The PDK used here is IHP SG13G2 with a modified .lib file: the timing, capacitance and power values were changed, while the .lef, .gds and wire RC files are unchanged. All results below are for the modified .lib, and differ from what the original PDK gives.

==> src/rtl/steak_timer.sv <==
// steak_timer: timing source for the per-steak doneness controller.
//
// Produces a one-cycle game-second strobe from a clk prescaler. It also drives a
// "show" level, which is raised after a spawn delay, and a slow "cook_phase" level.
// Each toggle of cook_phase advances the steak's doneness by one stage.
//
// Ports:
//   clk          system clock
//   resetn       synchronous, active-low reset
//   clock_en     high while the steak is actively cooking
//   show_hold_n  low = no steak (spawn delay runs), high = steak present
//   show_time    spawn delay in seconds (0..7), latched when show_hold_n falls
//   pause        (only with STEAK_TIMER_PAUSE_EN) freezes all timing
//   show         high once the spawn delay has elapsed, until show_hold_n rises
//   cook_phase   toggles every COOK_SECS seconds while clock_en is high
//   sec_pulse    one-clk strobe per game second
//
// Optional feature: define STEAK_TIMER_PAUSE_EN to add the pause input.

module steak_timer #(
  parameter int unsigned TICKS_PER_SEC  = 50000000,
  parameter int unsigned COOK_SECS      = 2,
  parameter int unsigned SHOW_BASE_SECS = 1
) (
  input  logic       clk,
  input  logic       resetn,
  input  logic       clock_en,
  input  logic       show_hold_n,
  input  logic [2:0] show_time,
`ifdef STEAK_TIMER_PAUSE_EN
  input  logic       pause,
`endif
  output logic       show,
  output logic       cook_phase,
  output logic       sec_pulse
);

  localparam int unsigned PW = (TICKS_PER_SEC > 1) ? $clog2(TICKS_PER_SEC) : 1;
  localparam int unsigned SW = (COOK_SECS > 0) ? $clog2(COOK_SECS + 1) : 1;

  localparam logic [PW-1:0] PresMax  = PW'(TICKS_PER_SEC - 1);
  localparam logic [SW-1:0] StageMax = SW'(COOK_SECS - 1);
  localparam logic [3:0]    ShowBase = 4'(SHOW_BASE_SECS);

  logic [PW-1:0] prescaler_q, prescaler_d;
  logic [3:0]    sec_cnt_q, sec_cnt_d;
  logic [3:0]    target_q, target_d;
  logic [SW-1:0] stage_cnt_q, stage_cnt_d;
  logic          show_q, show_d;
  logic          phase_q, phase_d;
  logic          hold_q, en_q;

  logic pause_w;
  logic hold_fall, en_rise, reload, pres_wrap, tick;

`ifdef STEAK_TIMER_PAUSE_EN
  assign pause_w = pause;
`else
  assign pause_w = 1'b0;
`endif

  // Edge detection and the shared prescaler-reload decision.
  always_comb begin
    hold_fall = hold_q & ~show_hold_n;   // steak removed
    en_rise   = clock_en & ~en_q;        // cooking starts
    reload    = hold_fall | en_rise;
    pres_wrap = (prescaler_q == PresMax);
    sec_pulse = pres_wrap & ~pause_w;
    // A reload restarts the second, so a coincident strobe must not count.
    tick      = sec_pulse & ~reload;
  end

  // Prescaler next state.
  always_comb begin
    prescaler_d = prescaler_q;
    if (reload) begin
      prescaler_d = '0;
    end else if (!pause_w) begin
      if (pres_wrap) begin
        prescaler_d = '0;
      end else begin
        prescaler_d = prescaler_q + PW'(1);
      end
    end
  end

  // Spawn delay: counts seconds up to the latched target, then raises show.
  always_comb begin
    sec_cnt_d = sec_cnt_q;
    target_d  = target_q;
    show_d    = show_q;
    if (show_hold_n) begin
      // Steak present: nothing to time; show drops one clk after the rise.
      sec_cnt_d = '0;
      show_d    = 1'b0;
    end else if (hold_fall) begin
      // Target is latched only here, so later show_time changes are ignored.
      target_d  = {1'b0, show_time} + ShowBase;
      sec_cnt_d = '0;
      show_d    = 1'b0;
    end else if (tick && (sec_cnt_q < target_q)) begin
      sec_cnt_d = sec_cnt_q + 4'd1;
      if ((sec_cnt_q + 4'd1) == target_q) begin
        show_d = 1'b1;
      end
    end
  end

  // Cook phase: toggles once per COOK_SECS seconds of active cooking.
  always_comb begin
    stage_cnt_d = stage_cnt_q;
    phase_d     = phase_q;
    if (!clock_en) begin
      // Wait/absent states clear the phase, so every cook starts from 0.
      stage_cnt_d = '0;
      phase_d     = 1'b0;
    end else if (tick) begin
      if (stage_cnt_q == StageMax) begin
        stage_cnt_d = '0;
        phase_d     = ~phase_q;
      end else begin
        stage_cnt_d = stage_cnt_q + SW'(1);
      end
    end
  end

  always_ff @(posedge clk) begin
    if (!resetn) begin
      prescaler_q <= '0;
      sec_cnt_q   <= '0;
      target_q    <= ShowBase;
      stage_cnt_q <= '0;
      show_q      <= 1'b0;
      phase_q     <= 1'b0;
      hold_q      <= 1'b0;
      en_q        <= 1'b0;
    end else begin
      prescaler_q <= prescaler_d;
      sec_cnt_q   <= sec_cnt_d;
      target_q    <= target_d;
      stage_cnt_q <= stage_cnt_d;
      show_q      <= show_d;
      phase_q     <= phase_d;
      // Edge detectors keep sampling even while paused.
      hold_q      <= show_hold_n;
      en_q        <= clock_en;
    end
  end

  assign show       = show_q;
  assign cook_phase = phase_q;

endmodule

==> config.mk <==
export PLATFORM = ihp-sg13g2
export DESIGN_NAME = steak_timer
export DESIGN_NICKNAME = d
export VERILOG_FILES = /design/src/rtl/steak_timer.sv
export SDC_FILE = /design/constraint.sdc
export NUM_CORES = 1
export LEC_CHECK = 0
export CORE_MARGIN = 30
export CORE_UTILIZATION = 61
export CTS_CLUSTER_DIAMETER = 100
export DETAILED_ROUTE_END_ITERATION = 8
export DONT_BUFFER_PORTS = 1
export LIB_FILES = /design/modified/sg13g2_stdcell_typ_1p20V_25C.lib
export PLACE_DENSITY = 0.76
export SLEW_MARGIN = 15
export SYNTH_ARGS = -nofsm -noshare
export SYNTH_HDL_FRONTEND = slang
export SYNTH_SLANG_ARGS = --single-unit
==> constraint.sdc <==
create_clock -name clk -period 1.5 [get_ports clk]
set_input_delay 0.15 -clock clk [delete_from_list [all_inputs] [get_ports clk]]
set_output_delay 0.15 -clock clk [all_outputs]
set_load 0.01 [all_outputs]
==> ihp-sg13g2_excerpts/config.mk <==
# Some lines of ihp-sg13g2/config.mk
# A value set with ?= is a default, which the design's own settings replace.
export DONT_USE_CELLS += \
sg13g2_lgcp_1 \
sg13g2_sighold \
sg13g2_slgcp_1 \
sg13g2_dfrbp_2
export CORE_MARGIN ?= 17.5
export PLACE_DENSITY ?= 0.65
export MIN_ROUTING_LAYER    ?= Metal2
export MAX_ROUTING_LAYER    ?= Metal5
==> ihp-sg13g2_excerpts/tech.lef <==
# Some lines of ihp-sg13g2/lef/sg13g2_tech.lef
LAYER Metal2
  TYPE ROUTING ;
  DIRECTION VERTICAL ;
  PITCH 0.48 ;
  WIDTH 0.20 ;
END Metal2
LAYER Metal3
  TYPE ROUTING ;
  DIRECTION HORIZONTAL ;
  PITCH 0.42 ;
  WIDTH 0.20 ;
END Metal3
LAYER Metal4
  TYPE ROUTING ;
  DIRECTION VERTICAL ;
  PITCH 0.48 ;
  WIDTH 0.20 ;
END Metal4
LAYER Metal5
  TYPE ROUTING ;
  DIRECTION HORIZONTAL ;
  PITCH 0.42 ;
  WIDTH 0.20 ;
END Metal5
# Some lines of ihp-sg13g2/lef/sg13g2_stdcell.lef
SITE CoreSite
  CLASS CORE ;
  SIZE 0.48 BY 3.78 ;
END CoreSite
==> ihp-sg13g2_excerpts/setRC.tcl <==
# Some lines of ihp-sg13g2/setRC.tcl
# kohm/um and pF/um, for estimates until the routed wires are extracted.
set_layer_rc -layer Metal2 -resistance 2.53519E-03 -capacitance 1.69121E-04
set_layer_rc -layer Metal3 -resistance 1.54329E-03 -capacitance 1.82832E-04
set_layer_rc -layer Metal4 -resistance 6.31424E-04 -capacitance 1.66454E-04
set_layer_rc -layer Metal5 -resistance 6.84051E-04 -capacitance 8.57431E-05
set_wire_rc -signal -resistance 2.07259E-03 -capacitance 1.73072E-04
set_wire_rc -clock -resistance 2.48603E-03 -capacitance 1.44812E-04
==> ihp-sg13g2_excerpts/modified/cells.lib <==
/* modified .lib (not the original values) */
/* Excerpt of the modified library that the flow read. Cells: for some kinds of gate, the type with
   the most instances after synthesis of the first run. It also covers part of the worst setup path
   after synthesis of the first run. Some of that path's arcs have their delay table, with only the
   index points near the path's slews and loads. Of an arc's conditions, only those that set its
   delay on the path are kept. Further tables are examples, with their first few index points only.
   Other cells, attributes and tables are omitted. */
/* /design/modified/sg13g2_stdcell_typ_1p20V_25C.lib (modified) */
library (sg13g2_stdcell_typ_1p20V_25C) {
  delay_model : table_lookup;
  capacitive_load_unit (1,pf);
  leakage_power_unit : "1pW";
  time_unit : "1ns";
  voltage_unit : "1V";
  input_threshold_pct_fall : 50;
  input_threshold_pct_rise : 50;
  nom_voltage : 1.2;
  output_threshold_pct_fall : 50;
  output_threshold_pct_rise : 50;
  slew_lower_threshold_pct_fall : 20;
  slew_lower_threshold_pct_rise : 20;
  slew_upper_threshold_pct_fall : 80;
  slew_upper_threshold_pct_rise : 80;
  power_lut_template (POWER_7x7ds1) {
    variable_1 : input_transition_time;
    variable_2 : total_output_net_capacitance;
  }
  lu_table_template (TIMING_DELAY_7x7ds1) {
    variable_1 : input_net_transition;
    variable_2 : total_output_net_capacitance;
  }
  power_lut_template (passive_POWER_7x1ds1) {
    variable_1 : input_transition_time;
  }
  cell (sg13g2_a21oi_1) {
    area : 9.072;
    cell_leakage_power : 107.608;
    pin (Y) {
      direction : "output";
      function : "!((A1*A2)+B1)";
      timing () {
        related_pin : "A1";
        timing_sense : negative_unate;
        timing_type : combinational;
        cell_rise (TIMING_DELAY_7x7ds1) {
          index_1 ("0.0186, 0.0966, 0.174");
          index_2 ("0.001, 0.0234, 0.039");
          values ( \
            "0.050663, 0.192999, 0.290235", \
            "0.0784596, 0.228055, 0.325749", \
            "0.0936755, 0.257528, 0.356465" \
          );
        }
      }
    }
    pin (A1) {
      direction : "input";
      capacitance : 0.00271253;
      rise_capacitance : 0.00268733;
      fall_capacitance : 0.00273773;
    }
    pin (A2) {
      direction : "input";
      capacitance : 0.00274454;
      rise_capacitance : 0.00278624;
      fall_capacitance : 0.00270284;
    }
    pin (B1) {
      direction : "input";
      capacitance : 0.00259046;
      rise_capacitance : 0.00265392;
      fall_capacitance : 0.00252701;
    }
  }
  cell (sg13g2_and2_1) {
    area : 9.072;
    cell_leakage_power : 178.893;
    pin (X) {
      direction : "output";
      function : "(A*B)";
    }
    pin (A) {
      direction : "input";
      capacitance : 0.00216118;
      rise_capacitance : 0.00216271;
      fall_capacitance : 0.00215963;
    }
    pin (B) {
      direction : "input";
      capacitance : 0.0021557;
      rise_capacitance : 0.00220107;
      fall_capacitance : 0.00211033;
    }
  }
  cell (sg13g2_and4_1) {
    area : 14.5152;
    pin (X) {
      direction : "output";
      function : "(A*B*C*D)";
      timing () {
        related_pin : "B";
        timing_sense : positive_unate;
        timing_type : combinational;
        cell_rise (TIMING_DELAY_7x7ds1) {
          index_1 ("0.0186, 0.0966");
          index_2 ("0.001, 0.0234");
          values ( \
            "0.13141, 0.217121", \
            "0.161757, 0.247761" \
          );
        }
      }
    }
    pin (A) {
      direction : "input";
      capacitance : 0.0020143;
      rise_capacitance : 0.00200294;
      fall_capacitance : 0.00202567;
    }
    pin (B) {
      direction : "input";
      capacitance : 0.00212142;
      rise_capacitance : 0.00215072;
      fall_capacitance : 0.00209211;
    }
    pin (C) {
      direction : "input";
      capacitance : 0.00211751;
      rise_capacitance : 0.00215472;
      fall_capacitance : 0.0020803;
    }
    pin (D) {
      direction : "input";
      capacitance : 0.00212428;
      rise_capacitance : 0.00216951;
      fall_capacitance : 0.00207903;
    }
  }
  cell (sg13g2_buf_2) {
    area : 9.072;
    cell_leakage_power : 174.283;
    pin (X) {
      direction : "output";
      function : "A";
    }
    pin (A) {
      direction : "input";
      capacitance : 0.00256687;
      rise_capacitance : 0.00260974;
      fall_capacitance : 0.00252401;
    }
  }
  cell (sg13g2_buf_8) {
    area : 23.5872;
    pin (X) {
      direction : "output";
      function : "A";
      timing () {
        related_pin : "A";
        timing_sense : positive_unate;
        timing_type : combinational;
        cell_rise (TIMING_DELAY_7x7ds1) {
          index_1 ("0.0186, 0.0966");
          index_2 ("0.001, 0.1872, 0.312");
          values ( \
            "0.0525182, 0.120988, 0.162223", \
            "0.0880578, 0.157633, 0.198728" \
          );
        }
      }
    }
    pin (A) {
      direction : "input";
      capacitance : 0.00839446;
      rise_capacitance : 0.00853467;
      fall_capacitance : 0.00825427;
    }
  }
  cell (sg13g2_dfrbpq_1) {
    area : 48.9888;
    cell_leakage_power : 949.56;
    pin (Q) {
      direction : "output";
      function : "IQ";
      timing () {
        related_pin : "CLK";
        timing_sense : non_unate;
        timing_type : rising_edge;
        cell_rise (TIMING_DELAY_7x7ds1) {
          index_1 ("0.0186, 0.0966");
          index_2 ("0.001, 0.0234");
          values ( \
            "0.159438, 0.225987", \
            "0.197761, 0.264896" \
          );
        }
      }
    }
    pin (CLK) {
      direction : "input";
      capacitance : 0.00227114;
      rise_capacitance : 0.00243487;
      fall_capacitance : 0.00208012;
      internal_power () {
        rise_power (passive_POWER_7x1ds1) {
          index_1 ("0.0186, 0.0966, 0.174");
          values ( \
            "0.0082851, 0.00799537, 0.00801517" \
          );
        }
      }
    }
    pin (D) {
      direction : "input";
      capacitance : 0.00116409;
      rise_capacitance : 0.00115581;
      fall_capacitance : 0.00117237;
    }
    pin (RESET_B) {
      direction : "input";
      capacitance : 0.00417106;
      rise_capacitance : 0.0041792;
      fall_capacitance : 0.00416427;
    }
    ff (IQ,IQN) {
      clear : "RESET_B'";
      clocked_on : "CLK";
      next_state : "D";
    }
  }
  cell (sg13g2_inv_1) {
    area : 5.4432;
    cell_leakage_power : 124.746;
    pin (Y) {
      direction : "output";
      function : "!(A)";
      timing () {
        related_pin : "A";
        timing_sense : negative_unate;
        timing_type : combinational;
        cell_rise (TIMING_DELAY_7x7ds1) {
          index_1 ("0.0186, 0.0966, 0.174");
          index_2 ("0.001, 0.0234");
          values ( \
            "0.0240607, 0.0993294", \
            "0.0466051, 0.149033", \
            "0.0578674, 0.188405" \
          );
        }
      }
    }
    pin (A) {
      direction : "input";
      capacitance : 0.00301082;
      rise_capacitance : 0.00306516;
      fall_capacitance : 0.0029565;
    }
  }
  cell (sg13g2_mux2_1) {
    area : 18.144;
    cell_leakage_power : 298.07;
    pin (X) {
      direction : "output";
      function : "(!S*A0)+(S*A1)";
      timing () {
        related_pin : "S";
        timing_sense : negative_unate;
        timing_type : combinational;
        when : "(A0 * !A1)";
        cell_rise (TIMING_DELAY_7x7ds1) {
          index_1 ("0.0186, 0.0966, 0.174");
          index_2 ("0.001, 0.0234, 0.039");
          values ( \
            "0.132896, 0.212525, 0.26276", \
            "0.171192, 0.25094, 0.301192", \
            "0.195009, 0.274727, 0.324888" \
          );
        }
      }
    }
    pin (A0) {
      direction : "input";
      capacitance : 0.00328105;
      rise_capacitance : 0.00333115;
      fall_capacitance : 0.00323093;
    }
    pin (A1) {
      direction : "input";
      capacitance : 0.00340384;
      rise_capacitance : 0.00345374;
      fall_capacitance : 0.00335394;
    }
    pin (S) {
      direction : "input";
      capacitance : 0.00595937;
      rise_capacitance : 0.00601398;
      fall_capacitance : 0.00590476;
    }
  }
  cell (sg13g2_nand2_1) {
    area : 7.2576;
    cell_leakage_power : 85.3079;
    pin (Y) {
      direction : "output";
      function : "!(A*B)";
    }
    pin (A) {
      direction : "input";
      capacitance : 0.00297251;
      rise_capacitance : 0.00301547;
      fall_capacitance : 0.00292955;
    }
    pin (B) {
      direction : "input";
      capacitance : 0.00306746;
      rise_capacitance : 0.00318891;
      fall_capacitance : 0.00294601;
    }
  }
  cell (sg13g2_nand4_1) {
    area : 10.8864;
    pin (Y) {
      direction : "output";
      function : "!(A*B*C*D)";
      timing () {
        related_pin : "D";
        timing_sense : negative_unate;
        timing_type : combinational;
        cell_fall (TIMING_DELAY_7x7ds1) {
          index_1 ("0.0186, 0.0966");
          index_2 ("0.001, 0.0234");
          values ( \
            "0.0812972, 0.255672", \
            "0.106618, 0.284185" \
          );
        }
      }
    }
    pin (A) {
      direction : "input";
      capacitance : 0.00295716;
      rise_capacitance : 0.00298954;
      fall_capacitance : 0.00292477;
    }
    pin (B) {
      direction : "input";
      capacitance : 0.00310065;
      rise_capacitance : 0.00320019;
      fall_capacitance : 0.0030011;
    }
    pin (C) {
      direction : "input";
      capacitance : 0.00311994;
      rise_capacitance : 0.00323257;
      fall_capacitance : 0.00300731;
    }
    pin (D) {
      direction : "input";
      capacitance : 0.00308932;
      rise_capacitance : 0.00321491;
      fall_capacitance : 0.00296374;
    }
  }
  cell (sg13g2_nor2_1) {
    area : 7.2576;
    cell_leakage_power : 94.5328;
    pin (Y) {
      direction : "output";
      function : "!(A+B)";
      internal_power () {
        related_pin : "B";
        rise_power (POWER_7x7ds1) {
          index_1 ("0.0186, 0.0966, 0.174");
          index_2 ("0.001, 0.0234");
          values ( \
            "0.00163174, 0.00193694", \
            "0.00157081, 0.00175191", \
            "0.00168337, 0.00173576" \
          );
        }
      }
    }
    pin (A) {
      direction : "input";
      capacitance : 0.00252376;
      rise_capacitance : 0.00250011;
      fall_capacitance : 0.00254742;
    }
    pin (B) {
      direction : "input";
      capacitance : 0.00242282;
      rise_capacitance : 0.002484;
      fall_capacitance : 0.00236163;
    }
  }
  cell (sg13g2_nor3_2) {
    area : 16.3296;
    pin (Y) {
      direction : "output";
      function : "!(A+B+C)";
      timing () {
        related_pin : "A";
        timing_sense : negative_unate;
        timing_type : combinational;
        cell_rise (TIMING_DELAY_7x7ds1) {
          index_1 ("0.0966, 0.174");
          index_2 ("0.001, 0.0468, 0.078");
          values ( \
            "0.119562, 0.380357, 0.554002", \
            "0.138317, 0.407746, 0.581441" \
          );
        }
      }
    }
    pin (A) {
      direction : "input";
      capacitance : 0.00478054;
      rise_capacitance : 0.00472595;
      fall_capacitance : 0.00483514;
    }
    pin (B) {
      direction : "input";
      capacitance : 0.00477399;
      rise_capacitance : 0.00477262;
      fall_capacitance : 0.00477536;
    }
    pin (C) {
      direction : "input";
      capacitance : 0.00462464;
      rise_capacitance : 0.00476681;
      fall_capacitance : 0.00448245;
    }
  }
  cell (sg13g2_o21ai_1) {
    area : 9.072;
    cell_leakage_power : 162.099;
    pin (Y) {
      direction : "output";
      function : "!((A1+A2)*B1)";
      timing () {
        related_pin : "A1";
        timing_sense : negative_unate;
        timing_type : combinational;
        cell_rise (TIMING_DELAY_7x7ds1) {
          index_1 ("0.0186, 0.0966");
          index_2 ("0.001, 0.0234");
          values ( \
            "0.078873, 0.26388", \
            "0.112511, 0.302118" \
          );
        }
      }
    }
    pin (A1) {
      direction : "input";
      capacitance : 0.00293325;
      rise_capacitance : 0.00301384;
      fall_capacitance : 0.00285266;
    }
    pin (A2) {
      direction : "input";
      capacitance : 0.00290632;
      rise_capacitance : 0.00306896;
      fall_capacitance : 0.00274368;
    }
    pin (B1) {
      direction : "input";
      capacitance : 0.00279238;
      rise_capacitance : 0.00287067;
      fall_capacitance : 0.00271409;
    }
  }
  cell (sg13g2_or2_1) {
    area : 9.072;
    cell_leakage_power : 191.875;
    pin (X) {
      direction : "output";
      function : "(A+B)";
      timing () {
        related_pin : "A";
        timing_sense : positive_unate;
        timing_type : combinational;
        cell_rise (TIMING_DELAY_7x7ds1) {
          index_1 ("0.0186, 0.0966");
          index_2 ("0.001, 0.0234, 0.039");
          values ( \
            "0.0586214, 0.127235, 0.172405", \
            "0.0972716, 0.166429, 0.211655" \
          );
        }
      }
    }
    pin (A) {
      direction : "input";
      capacitance : 0.00266625;
      rise_capacitance : 0.00265604;
      fall_capacitance : 0.00267645;
    }
    pin (B) {
      direction : "input";
      capacitance : 0.00248089;
      rise_capacitance : 0.00253688;
      fall_capacitance : 0.00242489;
    }
  }
  cell (sg13g2_tiehi) {
    area : 7.2576;
    cell_leakage_power : 62.1307;
    pin (L_HI) {
      direction : "output";
      function : "1";
    }
  }
  cell (sg13g2_xnor2_1) {
    area : 14.5152;
    cell_leakage_power : 179.186;
    pin (Y) {
      direction : "output";
      function : "!(A^B)";
      timing () {
        related_pin : "A";
        timing_sense : non_unate;
        timing_type : combinational;
        cell_rise (TIMING_DELAY_7x7ds1) {
          index_1 ("0.0186, 0.0966, 0.174");
          index_2 ("0.001, 0.0234, 0.039");
          values ( \
            "0.0707149, 0.24234, 0.359251", \
            "0.106519, 0.284158, 0.401543", \
            "0.128761, 0.320277, 0.438676" \
          );
        }
      }
      internal_power () {
        related_pin : "B";
        rise_power (POWER_7x7ds1) {
          index_1 ("0.0186, 0.0966");
          index_2 ("0.001, 0.0234, 0.039");
          values ( \
            "0.00795466, 0.0079216, 0.00774113", \
            "0.00761747, 0.00777512, 0.00773681" \
          );
        }
      }
    }
    pin (A) {
      direction : "input";
      capacitance : 0.00460987;
      rise_capacitance : 0.00463708;
      fall_capacitance : 0.00458265;
    }
    pin (B) {
      direction : "input";
      capacitance : 0.00417241;
      rise_capacitance : 0.00418988;
      fall_capacitance : 0.00415495;
    }
  }
}
(results with the modified .lib)
## Word level (Yosys, flattened, before mapping)

Cells that the tools add are included.

- Register bits: 40
- Input port bits: 7
- Word-level logic and storage cells: 33

- Add/sub/neg operators: 4
- Order comparisons: 1
- Equal/unequal tests: 3
- Multiplexer cells: 1
- Bitwise logic cells: 9
- Reduce and logical (&&, ||, !) cells: 7

Operators with widths:

| kind | count |
|---|---|
| adder 26 x 1 -> 26 bit (second input constant) | 1 |
| equality test 26 bit (second input constant) | 1 |
| AND reduction 2 bit | 4 |
| OR reduction 3 bit | 2 |
| inverter 1 bit | 5 |
| adder 3 x 1 -> 4 bit (second input constant) | 1 |
| adder 4 x 1 -> 4 bit (second input constant) | 1 |
| equality test 4 bit | 1 |
| less-than comparator 4 bit | 1 |
| AND 1 bit | 3 |
| adder 2 x 1 -> 2 bit (second input constant) | 1 |
| equality test 2 x 1 -> 1 bit (second input constant) | 1 |
| two-way mux 2 bit | 1 |
| logical AND 1 bit | 1 |
| OR 1 bit | 1 |

## Longest topological paths before layout

Gate-level depths: netlist of the first run.

- Depth in word-level cells: 7
- Mapped depth: 8

## Least setup slack after synthesis of the first run

OpenSTA, ideal clock, no wires.

- Kind: register to register
- Start point: register prescaler_q[13]
- End point: register sec_cnt_q[1]
- Setup time: 0.121 ns
- Arrival: 1.214 ns
- Setup slack: 0.165 ns
- Cell stages (with the launch flop): 8
- Buffers on the path: 1
- Cell sequence: dfrbpq_1 > and4_1 > nand4_1 > nor3_2 > and2_1 > buf_8 > nand3_1 > mux2_1

- Longest elaborated chain between the ends: 3

Ends and longest elaborated chain:

| item | line | RTL |
|---|---|---|
| start: declaration | 45 | `logic [PW-1:0] prescaler_q, prescaler_d;` |
| start signal: assignment | 138 | `prescaler_q <= prescaler_d;` |
| equality test 26 bit | 67 | `pres_wrap = (prescaler_q == PresMax);` |
| AND 1 bit | 70 | `tick = sec_pulse & ~reload;` |
| logical AND 1 bit | 101 | `end else if (tick && (sec_cnt_q < target_q)) begin` |
| end signal: assignment | 139 | `sec_cnt_q <= sec_cnt_d;` |
| end: declaration | 46 | `logic [3:0] sec_cnt_q, sec_cnt_d;` |

No other way between the ends.
A chain may end at the register's enable or synchronous reset.

## Worst setup path in the final report of the first run

- Start point: register prescaler_q[19]
- End point: register sec_cnt_q[1]

The elaborated chain is that of the path after synthesis.

## Cells and area after synthesis of the first run, for the excerpt's cell types

Instances and area:

| cell | count | area (um^2) |
|---|---|---|
| nor2_1 | 42 | 304.8 |
| dfrbpq_1 | 40 | 1,959.6 |
| xnor2_1 | 18 | 261.3 |
| nand2_1 | 15 | 108.9 |
| inv_1 | 12 | 65.3 |
| nand4_1 | 11 | 119.8 |
| a21oi_1 | 7 | 63.5 |
| and2_1 | 7 | 63.5 |
| and4_1 | 5 | 72.6 |
| o21ai_1 | 3 | 27.2 |
| or2_1 | 3 | 27.2 |
| mux2_1 | 2 | 36.3 |
| buf_2 | 2 | 18.1 |
| buf_8 | 1 | 23.6 |
| nor3_2 | 1 | 16.3 |
| tiehi | 1 | 7.3 |
| other types (15) | 47 | 553.4 |
| all cells | 217 | 3,728.6 |

## Slew, load and delay along the worst setup path after synthesis of the first run

OpenSTA, ideal clock, no wires.

- Kind: register to register
- Clock arrival at the launching flip-flop: 0.0000 ns

Arc by arc:

| cell | arc | edge in and out | slew at the input (ns) | output load (pF) | cell delay (ns) |
|---|---|---|---|---|---|
| dfrbpq_1 | CLK -> Q | rise -> rise | 0.0000 | 0.0200 | 0.2065 |
| and4_1 | B -> X | rise -> rise | 0.0917 | 0.0106 | 0.1965 |
| nand4_1 | D -> Y | rise -> fall | 0.0701 | 0.0103 | 0.1716 |
| nor3_2 | A -> Y | fall -> rise | 0.1472 | 0.0076 | 0.1702 |
| and2_1 | B -> X | rise -> rise | 0.1161 | 0.0085 | 0.1345 |
| buf_8 | A -> X | rise -> rise | 0.0511 | 0.0198 | 0.0743 |
| nand3_1 | C -> Y | rise -> fall | 0.0234 | 0.0059 | 0.0867 |
| mux2_1 | S -> X | fall -> rise | 0.1038 | 0.0012 | 0.1740 |

- Arrival: 1.2142 ns
- Required time: 1.3789 ns
- Setup slack: 0.1646 ns

(results with the modified .lib)
==> impl_metrics.ini, run 1 <==
[status]
outcome = finished, final reports clean

[worst_setup_path]
endpoint_kind = flip-flop
reg2reg_slack_ns = 0.11
crit_type = reg -> reg
critPathLaunchType = flip-flop
crit_fanout = 6
reg2regPathDepth = 6
slowest_delay_ns = 0.21
worst_path_max_delay_cell = and4_1
crit_arrival_ns = 1.48
crit_path_cell_trace = and4_1, nand4_1, nor3_2, and2_2, nand3_1, mux2_1
crit_required_ns = 1.59

[floorplanning]
fp.coreArea_mm2 = 0.005879
io_pins = 10
taps = 0
chipHeight_um = 138.2
start_util = 0.6343
rows = 20
die_width_um = 138.2
die-area_mm2 = 0.01909

[detailed_routing]
drt-metal2-wl_mm = 2.680
route.metal4.wl_um = 95
first_iter_violations = 78
ant_nets = 0
top_layer_used = Metal4
drt_pass1_iterations = 4
routed_wl_mm = 5.063
wl_per_cell_um = 18.21
via_per_inst = 5.327
route.detailed.drc = 0
num_vias = 1481
wl_metal3_mm = 2.287

[global_route]
antenna_found_initial = 0
grt_pass1_vias = 1549
grt_overflow_total = 0
track_usage = 0.03863
grt_pass1_wl_mm = 8.546
grt_max_degree = 9

[power]
cellLeakagePower_nw = 138.9
ir_drop_mv = 2.639
p_per_area_mw_per_mm2 = 381.7

[final_layout]
fillers = 287
finish.utilization = 0.7201
mostFrequentLayoutCell = nor2_1
most-common-layout-cells = nor2_1 (42), dfrbpq_1 (40), tiehi (40)
multi_input_area_mm2 = 0.001660
drive_gt1_frac = 0.06115
syn2layout_area_growth_pct = 13.53
register_area_mm2 = 0.001960
fin_nets = 287
n_antenna_cell = 0
post-route-cell-area_mm2 = 0.004233

[cts]
clock_sinks = 40
cts_made_buffers = 9
cts_max_level = 3
cts.path.max_buffers = 2
root_buffer = buf_4
clkTransAtPathRegs_ns = 0.04
cts_tree = built
clock_latency_ns = 0.20

[yosys]
synthCells = 217
yosys.area.top_type = dfrbpq_1
synth_cell_types = 31
yosys_warnings = 1
synth_seq_cells = 40
synth_top_area_frac = 0.5256
avgSynthCellArea_um2 = 17.18
ys_seq_area_frac = 0.5256
synthTopCellsByArea = dfrbpq_1 (53%), nor2_1 (8.2%), xnor2_1 (7.0%)
synthesis.area_mm2 = 0.003729
ys.flop_type = dfrbpq_1

[sta]
slew_headroom = 0.8663
drv_fanout = 0
hold_viol_final = 0
slew_violations = 0
final.period_utilization = 0.9280
worst_pin_slew_ns = 0.3353
fin_crit_ns = 1.392
fin_worst_skew_ns = 0.004824
fmax_ghz = 0.7184
setup_viol = 0

[placed_design]
dpl_cell_area_mm2 = 0.004075
routabilityCongestion = 0.4710
portBuffers = 0
dp_hpwl_mm = 3.915

[run]
max_cap_viol_count = 0

[min_path]
holdPathStages = 1
hold_path.class = in -> reg
sequential cells by signal, indices dropped and copies added, names as in the netlist:
register     flops
stage_cnt_q      2
en_q             1
cook_phase       1
hold_q           1
prescaler_q     26
target_q         4
sec_cnt_q        4
show             1
Yosys cell counts (all sizes together) (4+ instances only):
cell type	count
a21oi	7
and2	7
and3	4
and4	5
buf	4
dfrbpq	40
inv	12
nand2	15
nand3	6
nand4	11
nor2	42
nor2b	5
nor3	8
xnor2	18
xor2	13
metrics by stage:
step	TNS [ns]	power (W)	instances	setup WS [ns]	hold slack, ns
after global placement	0	0.001152	267	0.09996	0.2184
after floorplan	0	0.001140	256	0.1646	0.2129
after CTS	0	0.001630	276	0.01068	0.01210
after detailed placement	0	0.001153	267	0.03368	0.2290
after global routing	-0.03247	0.001678	278	-0.01662	0.001849
final	0	0.001616	278	0.1080	0.01742
final timing paths:
kind	from	to
hold reg to reg	stage_cnt_q[1]$_SDFFE_PN0P_	stage_cnt_q[1]$_SDFFE_PN0P_
setup / recovery	prescaler_q[19]$_SDFF_PP0_	sec_cnt_q[1]$_SDFFE_PP0P_
hold / removal	resetn	target_q[0]$_SDFFE_PN1P_
setup reg to reg	prescaler_q[19]$_SDFF_PP0_	sec_cnt_q[1]$_SDFFE_PP0P_
layout make-up:
cell class	count	share of cell area
Sequential cell	40	0.4629
Clock buffer	9	0.03086
Tie cell	40	0.06858
Inverter	12	0.01543
Timing Repair Buffer	17	0.03000
Multi-Input combinational cell	160	0.3922
routing by layer:
| layer | global-route usage | up-vias |
|---|---|---|
| Metal1 | - | 842 |
| Metal2 | 0.09491 | 619 |
| Metal3 | 0.06310 | 20 |
| Metal4 | 0 | 0 |
| Metal5 | 0 | - |
logic make-up (layout without fill, tap and decap cells):
logic type | after synthesis | count (layout) | share of synthesized area
XOR/XNOR | 31 | 31 | 0.1207
other | 1 | 40 | 0.001946
AND/OR/NAND/NOR | 113 | 113 | 0.2735
flip-flops | 40 | 40 | 0.5256
AO/OA/AOI/OAI | 14 | 14 | 0.03795
buffers and inverters | 16 | 38 | 0.03066
multiplexers | 2 | 2 | 0.009732
where the power goes:
part | internal (W) | total, W | switching (W)
logic | 0.0000175 | 0.0000508 | 0.0000332
registers | 0.00109 | 0.00109 | 0.00000421
clock network | 0.000272 | 0.000473 | 0.000202
critical path: cells and delay by family (launching register included):
| kind | cells | cell delay, ns |
|---|---|---|
| muxes | 1 | 0.18 |
| DFF | 1 | 0.20 |
| and+or+nand+nor | 5 | 0.89 |
repair_timing:
action	in CTS	in global routing
gates resized for setup	0	3
setup buffers	0	2
hold buffers	0	0
setup endpoints to repair	0	5
Power figures use the tool's default switching activity.
==> inputs of run 2 (changes only) <==
--- a/config.mk
+++ b/config.mk
@@ -5,13 +5,15 @@
 export SDC_FILE = /design/constraint.sdc
 export NUM_CORES = 1
 export LEC_CHECK = 0
+export CELL_PAD_IN_SITES_DETAIL_PLACEMENT = 1
+export CELL_PAD_IN_SITES_GLOBAL_PLACEMENT = 1
 export CORE_MARGIN = 30
-export CORE_UTILIZATION = 61
+export CORE_UTILIZATION = 50
 export CTS_CLUSTER_DIAMETER = 100
 export DETAILED_ROUTE_END_ITERATION = 8
 export DONT_BUFFER_PORTS = 1
 export LIB_FILES = /design/modified/sg13g2_stdcell_typ_1p20V_25C.lib
-export PLACE_DENSITY = 0.76
+export PLACE_DENSITY_LB_ADDON = 0.1
 export SLEW_MARGIN = 15
 export SYNTH_ARGS = -nofsm -noshare
 export SYNTH_HDL_FRONTEND = slang
(results with the modified .lib)
==> impl_metrics.ini, run 2 (synthesis results as in run 1) <==
[status]
outcome = finished, final reports clean

[floorplanning]
chipHeight_um = 146.4
die_width_um = 146.4
die-area_mm2 = 0.02142
start_util = 0.5218
rows = 22
fp.coreArea_mm2 = 0.007145
taps = 0
io_pins = 10

[sta]
slew_headroom = 0.8848
hold_viol_final = 0
fin_worst_skew_ns = 0.003319
worst_pin_slew_ns = 0.2890
fin_hold_ws_ns = 0.03581
fin_crit_ns = 1.409
setup_viol = 0
fmax_ghz = 0.7099
final.period_utilization = 0.9391
drv_fanout = 0
slew_violations = 0
tns_ns = 0

[final_layout]
n_antenna_cell = 0
register_area_mm2 = 0.001961
most-common-layout-cells = nor2_1 (41), tiehi (40), dfrbpq_1 (39)
drive_gt1_frac = 0.06115
multi_input_area_mm2 = 0.001651
reg_top3 = prescaler_q: 26 flops, sec_cnt_q: 4 flops, target_q: 4 flops
finish.utilization = 0.5932
mostFrequentLayoutCell = nor2_1
largest_register = prescaler_q
syn2layout_area_growth_pct = 13.67
post-route-cell-area_mm2 = 0.004238
fin_nets = 287
fillers = 497
largest_reg_flops = 26

[cts]
clock_sinks = 40
cts.path.max_buffers = 2
clkTransAtPathRegs_ns = 0.04
root_buffer = buf_4
cts_tree = built
cts_made_buffers = 9
clock_latency_ns = 0.20
cts_max_level = 3

[global_route]
grt_pass1_wl_mm = 9.115
antenna_found_initial = 0
grt_max_degree = 9
grt_overflow_total = 0
track_usage = 0.03750
grt_pass1_vias = 1588

[detailed_routing]
first_iter_violations = 94
routed_wl_mm = 5.661
route.detailed.drc = 0
num_vias = 1515
via_per_inst = 5.450
wl_per_cell_um = 20.36
drt_pass1_iterations = 4
ant_nets = 0

[power]
p_per_area_mw_per_mm2 = 381.2
cellLeakagePower_nw = 191.6
ir_drop_mv = 2.107

[placed_design]
dpl_cell_area_mm2 = 0.004057
routabilityCongestion = 0.4607
portBuffers = 0
dp_hpwl_mm = 4.328

[worst_setup_path]
crit_arrival_ns = 1.49
crit_type = reg -> reg
endpoint_kind = flip-flop
critPathLaunchType = flip-flop
crit_fanout = 7
crit_required_ns = 1.58

[run]
max_cap_viol_count = 0

[min_path]
hold_path.class = in -> reg
==> run 2: metal layers <==
metal / track usage / routed length (µm) / up-vias
Metal1: - / - / 838
Metal2: 0.09737 / 3186 / 657
Metal4: 0 / 83 / 0
Metal5: 0 / 0 / -
Metal3: 0.05713 / 2391 / 20
==> run 2: final cells by class <==
| type | instances | share of cell area |
|---|---|---|
| Clock buffer | 9 | 0.03082 |
| Inverter | 12 | 0.01541 |
| Multi-Input combinational cell | 160 | 0.3896 |
| Sequential cell | 40 | 0.4628 |
| Tie cell | 40 | 0.06849 |
| Timing Repair Buffer | 17 | 0.03296 |
==> run 2: through the flow <==
step	std cells	total power, W	setup slack [ns]
global placement	265	0.001149	0.07179
CTS	274	0.001634	0.02082
global route	278	0.001679	-0.01189
finish	278	0.001616	0.09134
detailed placement	265	0.001151	0.03676
floorplan	256	0.001140	0.1646
==> run 2: worst paths after layout <==
| kind | slack, ns | end | startpoint | cells after the start |
|---|---|---|---|---|
| max | 0.09 | prescaler_q[22]$_SDFF_PP0_ | prescaler_q[11]$_SDFF_PP0_ | 7 |
| min | 0.04 | hold_q$_SDFF_PN0_ | show_hold_n | 1 |
| max reg2reg | 0.09 | prescaler_q[22]$_SDFF_PP0_ | prescaler_q[11]$_SDFF_PP0_ | 7 |
| min reg2reg | 0.28 | stage_cnt_q[1]$_SDFFE_PN0P_ | stage_cnt_q[1]$_SDFFE_PN0P_ | 2 |
==> run 2: critical path: stages (launching register included) <==
cell      delay (ns)
dfrbpq_1        0.23
nand4_1         0.16
nor4_2          0.20
nor2b_2         0.29
buf_1           0.11
and3_1          0.13
xnor2_1         0.12
nor2_1          0.06
==> run 2: power breakdown <==
part           internal (W)  switching (W)
sequential          0.00109     0.00000624
combinational     0.0000168      0.0000320
clock              0.000272       0.000201
==> run 2: timing repair <==
action	in CTS	in global routing
setup buffers	0	4
hold buffers	0	0
resized for setup	0	5
endpoints found under the setup margin	0	28
hold endpoints to repair	0	0
==> inputs of run 3 (changes only) <==
--- a/config.mk
+++ b/config.mk
@@ -5,10 +5,11 @@
 export SDC_FILE = /design/constraint.sdc
 export NUM_CORES = 1
 export LEC_CHECK = 0
+export ABC_AREA = 1
 export CELL_PAD_IN_SITES_DETAIL_PLACEMENT = 1
 export CELL_PAD_IN_SITES_GLOBAL_PLACEMENT = 1
 export CORE_MARGIN = 30
-export CORE_UTILIZATION = 50
+export CORE_UTILIZATION = 49
 export CTS_CLUSTER_DIAMETER = 100
 export DETAILED_ROUTE_END_ITERATION = 8
 export DONT_BUFFER_PORTS = 1
(results with the modified .lib)
==> impl_metrics.ini, run 3 <==
[cts]
cts_tree = built
clock_sinks = 40
cts.path.max_buffers = 2
clkTransAtPathRegs_ns = 0.04
clock_latency_ns = 0.21
cts_made_buffers = 9
cts_max_level = 3
root_buffer = buf_4

[status]
outcome = finished, violations left
violations = negative setup slack

[final_layout]
mostFrequentLayoutCell = buf_1
multi_input_area_mm2 = 0.001580
syn2layout_area_growth_pct = 31.08
largest_reg_flops = 26
drive_gt1_frac = 0.1971
fin_nets = 349
largest_register = prescaler_q
n_antenna_cell = 0
layout.cells.non_filler = 340
register_area_mm2 = 0.001965
most-common-layout-cells = buf_1 (51), tiehi (40), dfrbpq_1 (37)
finish.utilization = 0.6645
fillers = 497
reg_top3 = prescaler_q: 26 flops, sec_cnt_q: 4 flops, target_q: 4 flops

[yosys]
synth_common_cells = dfrbpq_1 (40), inv_1 (35), nand2_1 (31), nor2_1 (25), a21oi_1 (17)
synthesis.area_mm2 = 0.003602
yosysMostFrequentCell = dfrbpq_1
synthTopCellsByArea = dfrbpq_1 (54%), nand2_1 (6.2%), inv_1 (5.3%)
yosys_warnings = 1
synth_cell_types = 25
synthCells = 235
ys_seq_area_frac = 0.5441
synth_top_area_frac = 0.5441
synth_seq_cells = 40
yosys.area.top_type = dfrbpq_1
avgSynthCellArea_um2 = 15.33
ys.flop_type = dfrbpq_1

[sta]
fin_crit_ns = 1.616
slew_headroom = 0.8947
slew_violations = 0
final.period_utilization = 1.078
worst_pin_slew_ns = 0.2640
tns_ns = -1.140
hold_viol_final = 0
fin_ws_ns = -0.1165
fmax_ghz = 0.6186
setup_viol = 26
fin_worst_skew_ns = 0.006331
rsz0062_at_grt = yes
drv_fanout = 0

[global_route]
grt_pass1_vias = 1785
grt_overflow_total = 0
track_usage = 0.04245
grt_pass1_wl_mm = 10.50
antenna_found_initial = 0
grt_max_degree = 9

[placed_design]
dp_hpwl_mm = 4.651
routabilityCongestion = 0.4800
portBuffers = 0
dp_cells = 298

[detailed_routing]
routed_wl_mm = 7.324
drt_pass1_iterations = 4
num_vias = 1787
ant_nets = 0
first_iter_violations = 103
wl_per_cell_um = 21.54
route.detailed.drc = 0
via_per_inst = 5.256

[worst_setup_path]
crit_required_ns = 1.58
endpoint_kind = flip-flop
reg2reg_from = prescaler_q[2]$_SDFF_PP0_
crit_fanout = 3
crit_family = simple AND/OR/NAND/NOR gates
cp_common_cell = nor2b_2
rr_endpoint = prescaler_q[18]$_SDFF_PP0_
slowest_delay_ns = 0.20
reg2regPathDepth = 12
worst_path_max_delay_cell = dfrbpq_2
reg2reg_slack_ns = -0.12
crit_path_cell_trace = nor2b_2, nand3_1, nor2b_2, nand4_1, nor2b_2, nand2_2, inv_4, nand3_1, nor2_2, and2_1, nor2_2, nor2_1
crit_type = reg -> reg
timing.critical_path.buf_inv = 1
critPathLaunchType = flip-flop
crit_arrival_ns = 1.70

[power]
ir_drop_mv = 2.898
cellLeakagePower_nw = 153.6
p_per_area_mw_per_mm2 = 352.5

[floorplanning]
chipHeight_um = 145.7
die-area_mm2 = 0.02124
die_width_um = 145.7
start_util = 0.5069
io_pins = 10
fp.coreArea_mm2 = 0.007105
rows = 22
taps = 0

[min_path]
min-delay-start = show_hold_n
whs_endpoint = hold_q$_SDFF_PN0_
holdPathStages = 2
hold_path.class = in -> reg

[run]
max_cap_viol_count = 0
==> run 3: repair_timing <==
action | CTS | global route
setup buffers | 22 | 18
resized for setup | 5 | 45
setup endpoints to repair | 16 | 29
hold buffers | 0 | 0
pin swaps | 4 | 17
==> run 3: how the worst max path moves through the flow <==
stage | cells past startpoint | end | start | slack, ns
floorplan | 13 | sec_cnt_q[3]$_SDFFE_PP0P_ | prescaler_q[0]$_SDFF_PP0_ | 0.10
detailed placement | 10 | prescaler_q[23]$_SDFF_PP0_ | prescaler_q[1]$_SDFF_PP0_ | -0.08
global placement | 10 | prescaler_q[23]$_SDFF_PP0_ | prescaler_q[1]$_SDFF_PP0_ | -0.02
finish | 12 | prescaler_q[18]$_SDFF_PP0_ | prescaler_q[2]$_SDFF_PP0_ | -0.12
CTS | 12 | prescaler_q[18]$_SDFF_PP0_ | prescaler_q[2]$_SDFF_PP0_ | -0.01
global route | 13 | prescaler_q[18]$_SDFF_PP0_ | prescaler_q[1]$_SDFF_PP0_ | -0.29
==> run 3: cells by family (layout without fill, tap and decap cells) <==
| logic type | after synthesis | count (layout) | share of synthesized area |
|---|---|---|---|
| simple gates | 123 | 123 | 0.3048 |
| buf+inv | 39 | 105 | 0.06096 |
| compound gates | 28 | 28 | 0.07204 |
| xor+xnor | 4 | 4 | 0.01612 |
| other cells | 1 | 40 | 0.002015 |
| flops | 40 | 40 | 0.5441 |
==> run 3: per-stage QoR <==
step / area, µm² / power [W] / hold WS, ns / setup WS, ns
detailed placement: 4062 / 0.001156 / 0.2418 / -0.08274
finish: 4721 / 0.001664 / 0.03093 / -0.1165
floorplan: 3885 / 0.001141 / 0.2332 / 0.1010
CTS: 4387 / 0.001642 / 0.02360 / -0.01063
global placement: 4062 / 0.001154 / 0.2398 / -0.02112
global route: 4721 / 0.001725 / 0.01718 / -0.2947
==> run 3: final cells by class <==
cell class / instances / share of cell area
sequential: 40 / 0.4162
multi-input combinational: 155 / 0.3347
timing repair buffer: 60 / 0.1168
tie: 40 / 0.06149
inverter: 36 / 0.04304
clock buffer: 9 / 0.02767
==> run 3: metal layers <==
metal	share of wire	wire [µm]	GRT usage	up-vias
Metal1	-	-	-	962
Metal2	0.62	4528	0.1139	810
Metal3	0.37	2691	0.06174	15
Metal4	0.014	105	0	0
Metal5	0	0	0	-
==> run 3: where the power goes <==
part / switching [W] / internal, W
Sequential: 0.00000478 / 0.00109
Clock: 0.000215 / 0.000272
Combinational: 0.0000455 / 0.0000370
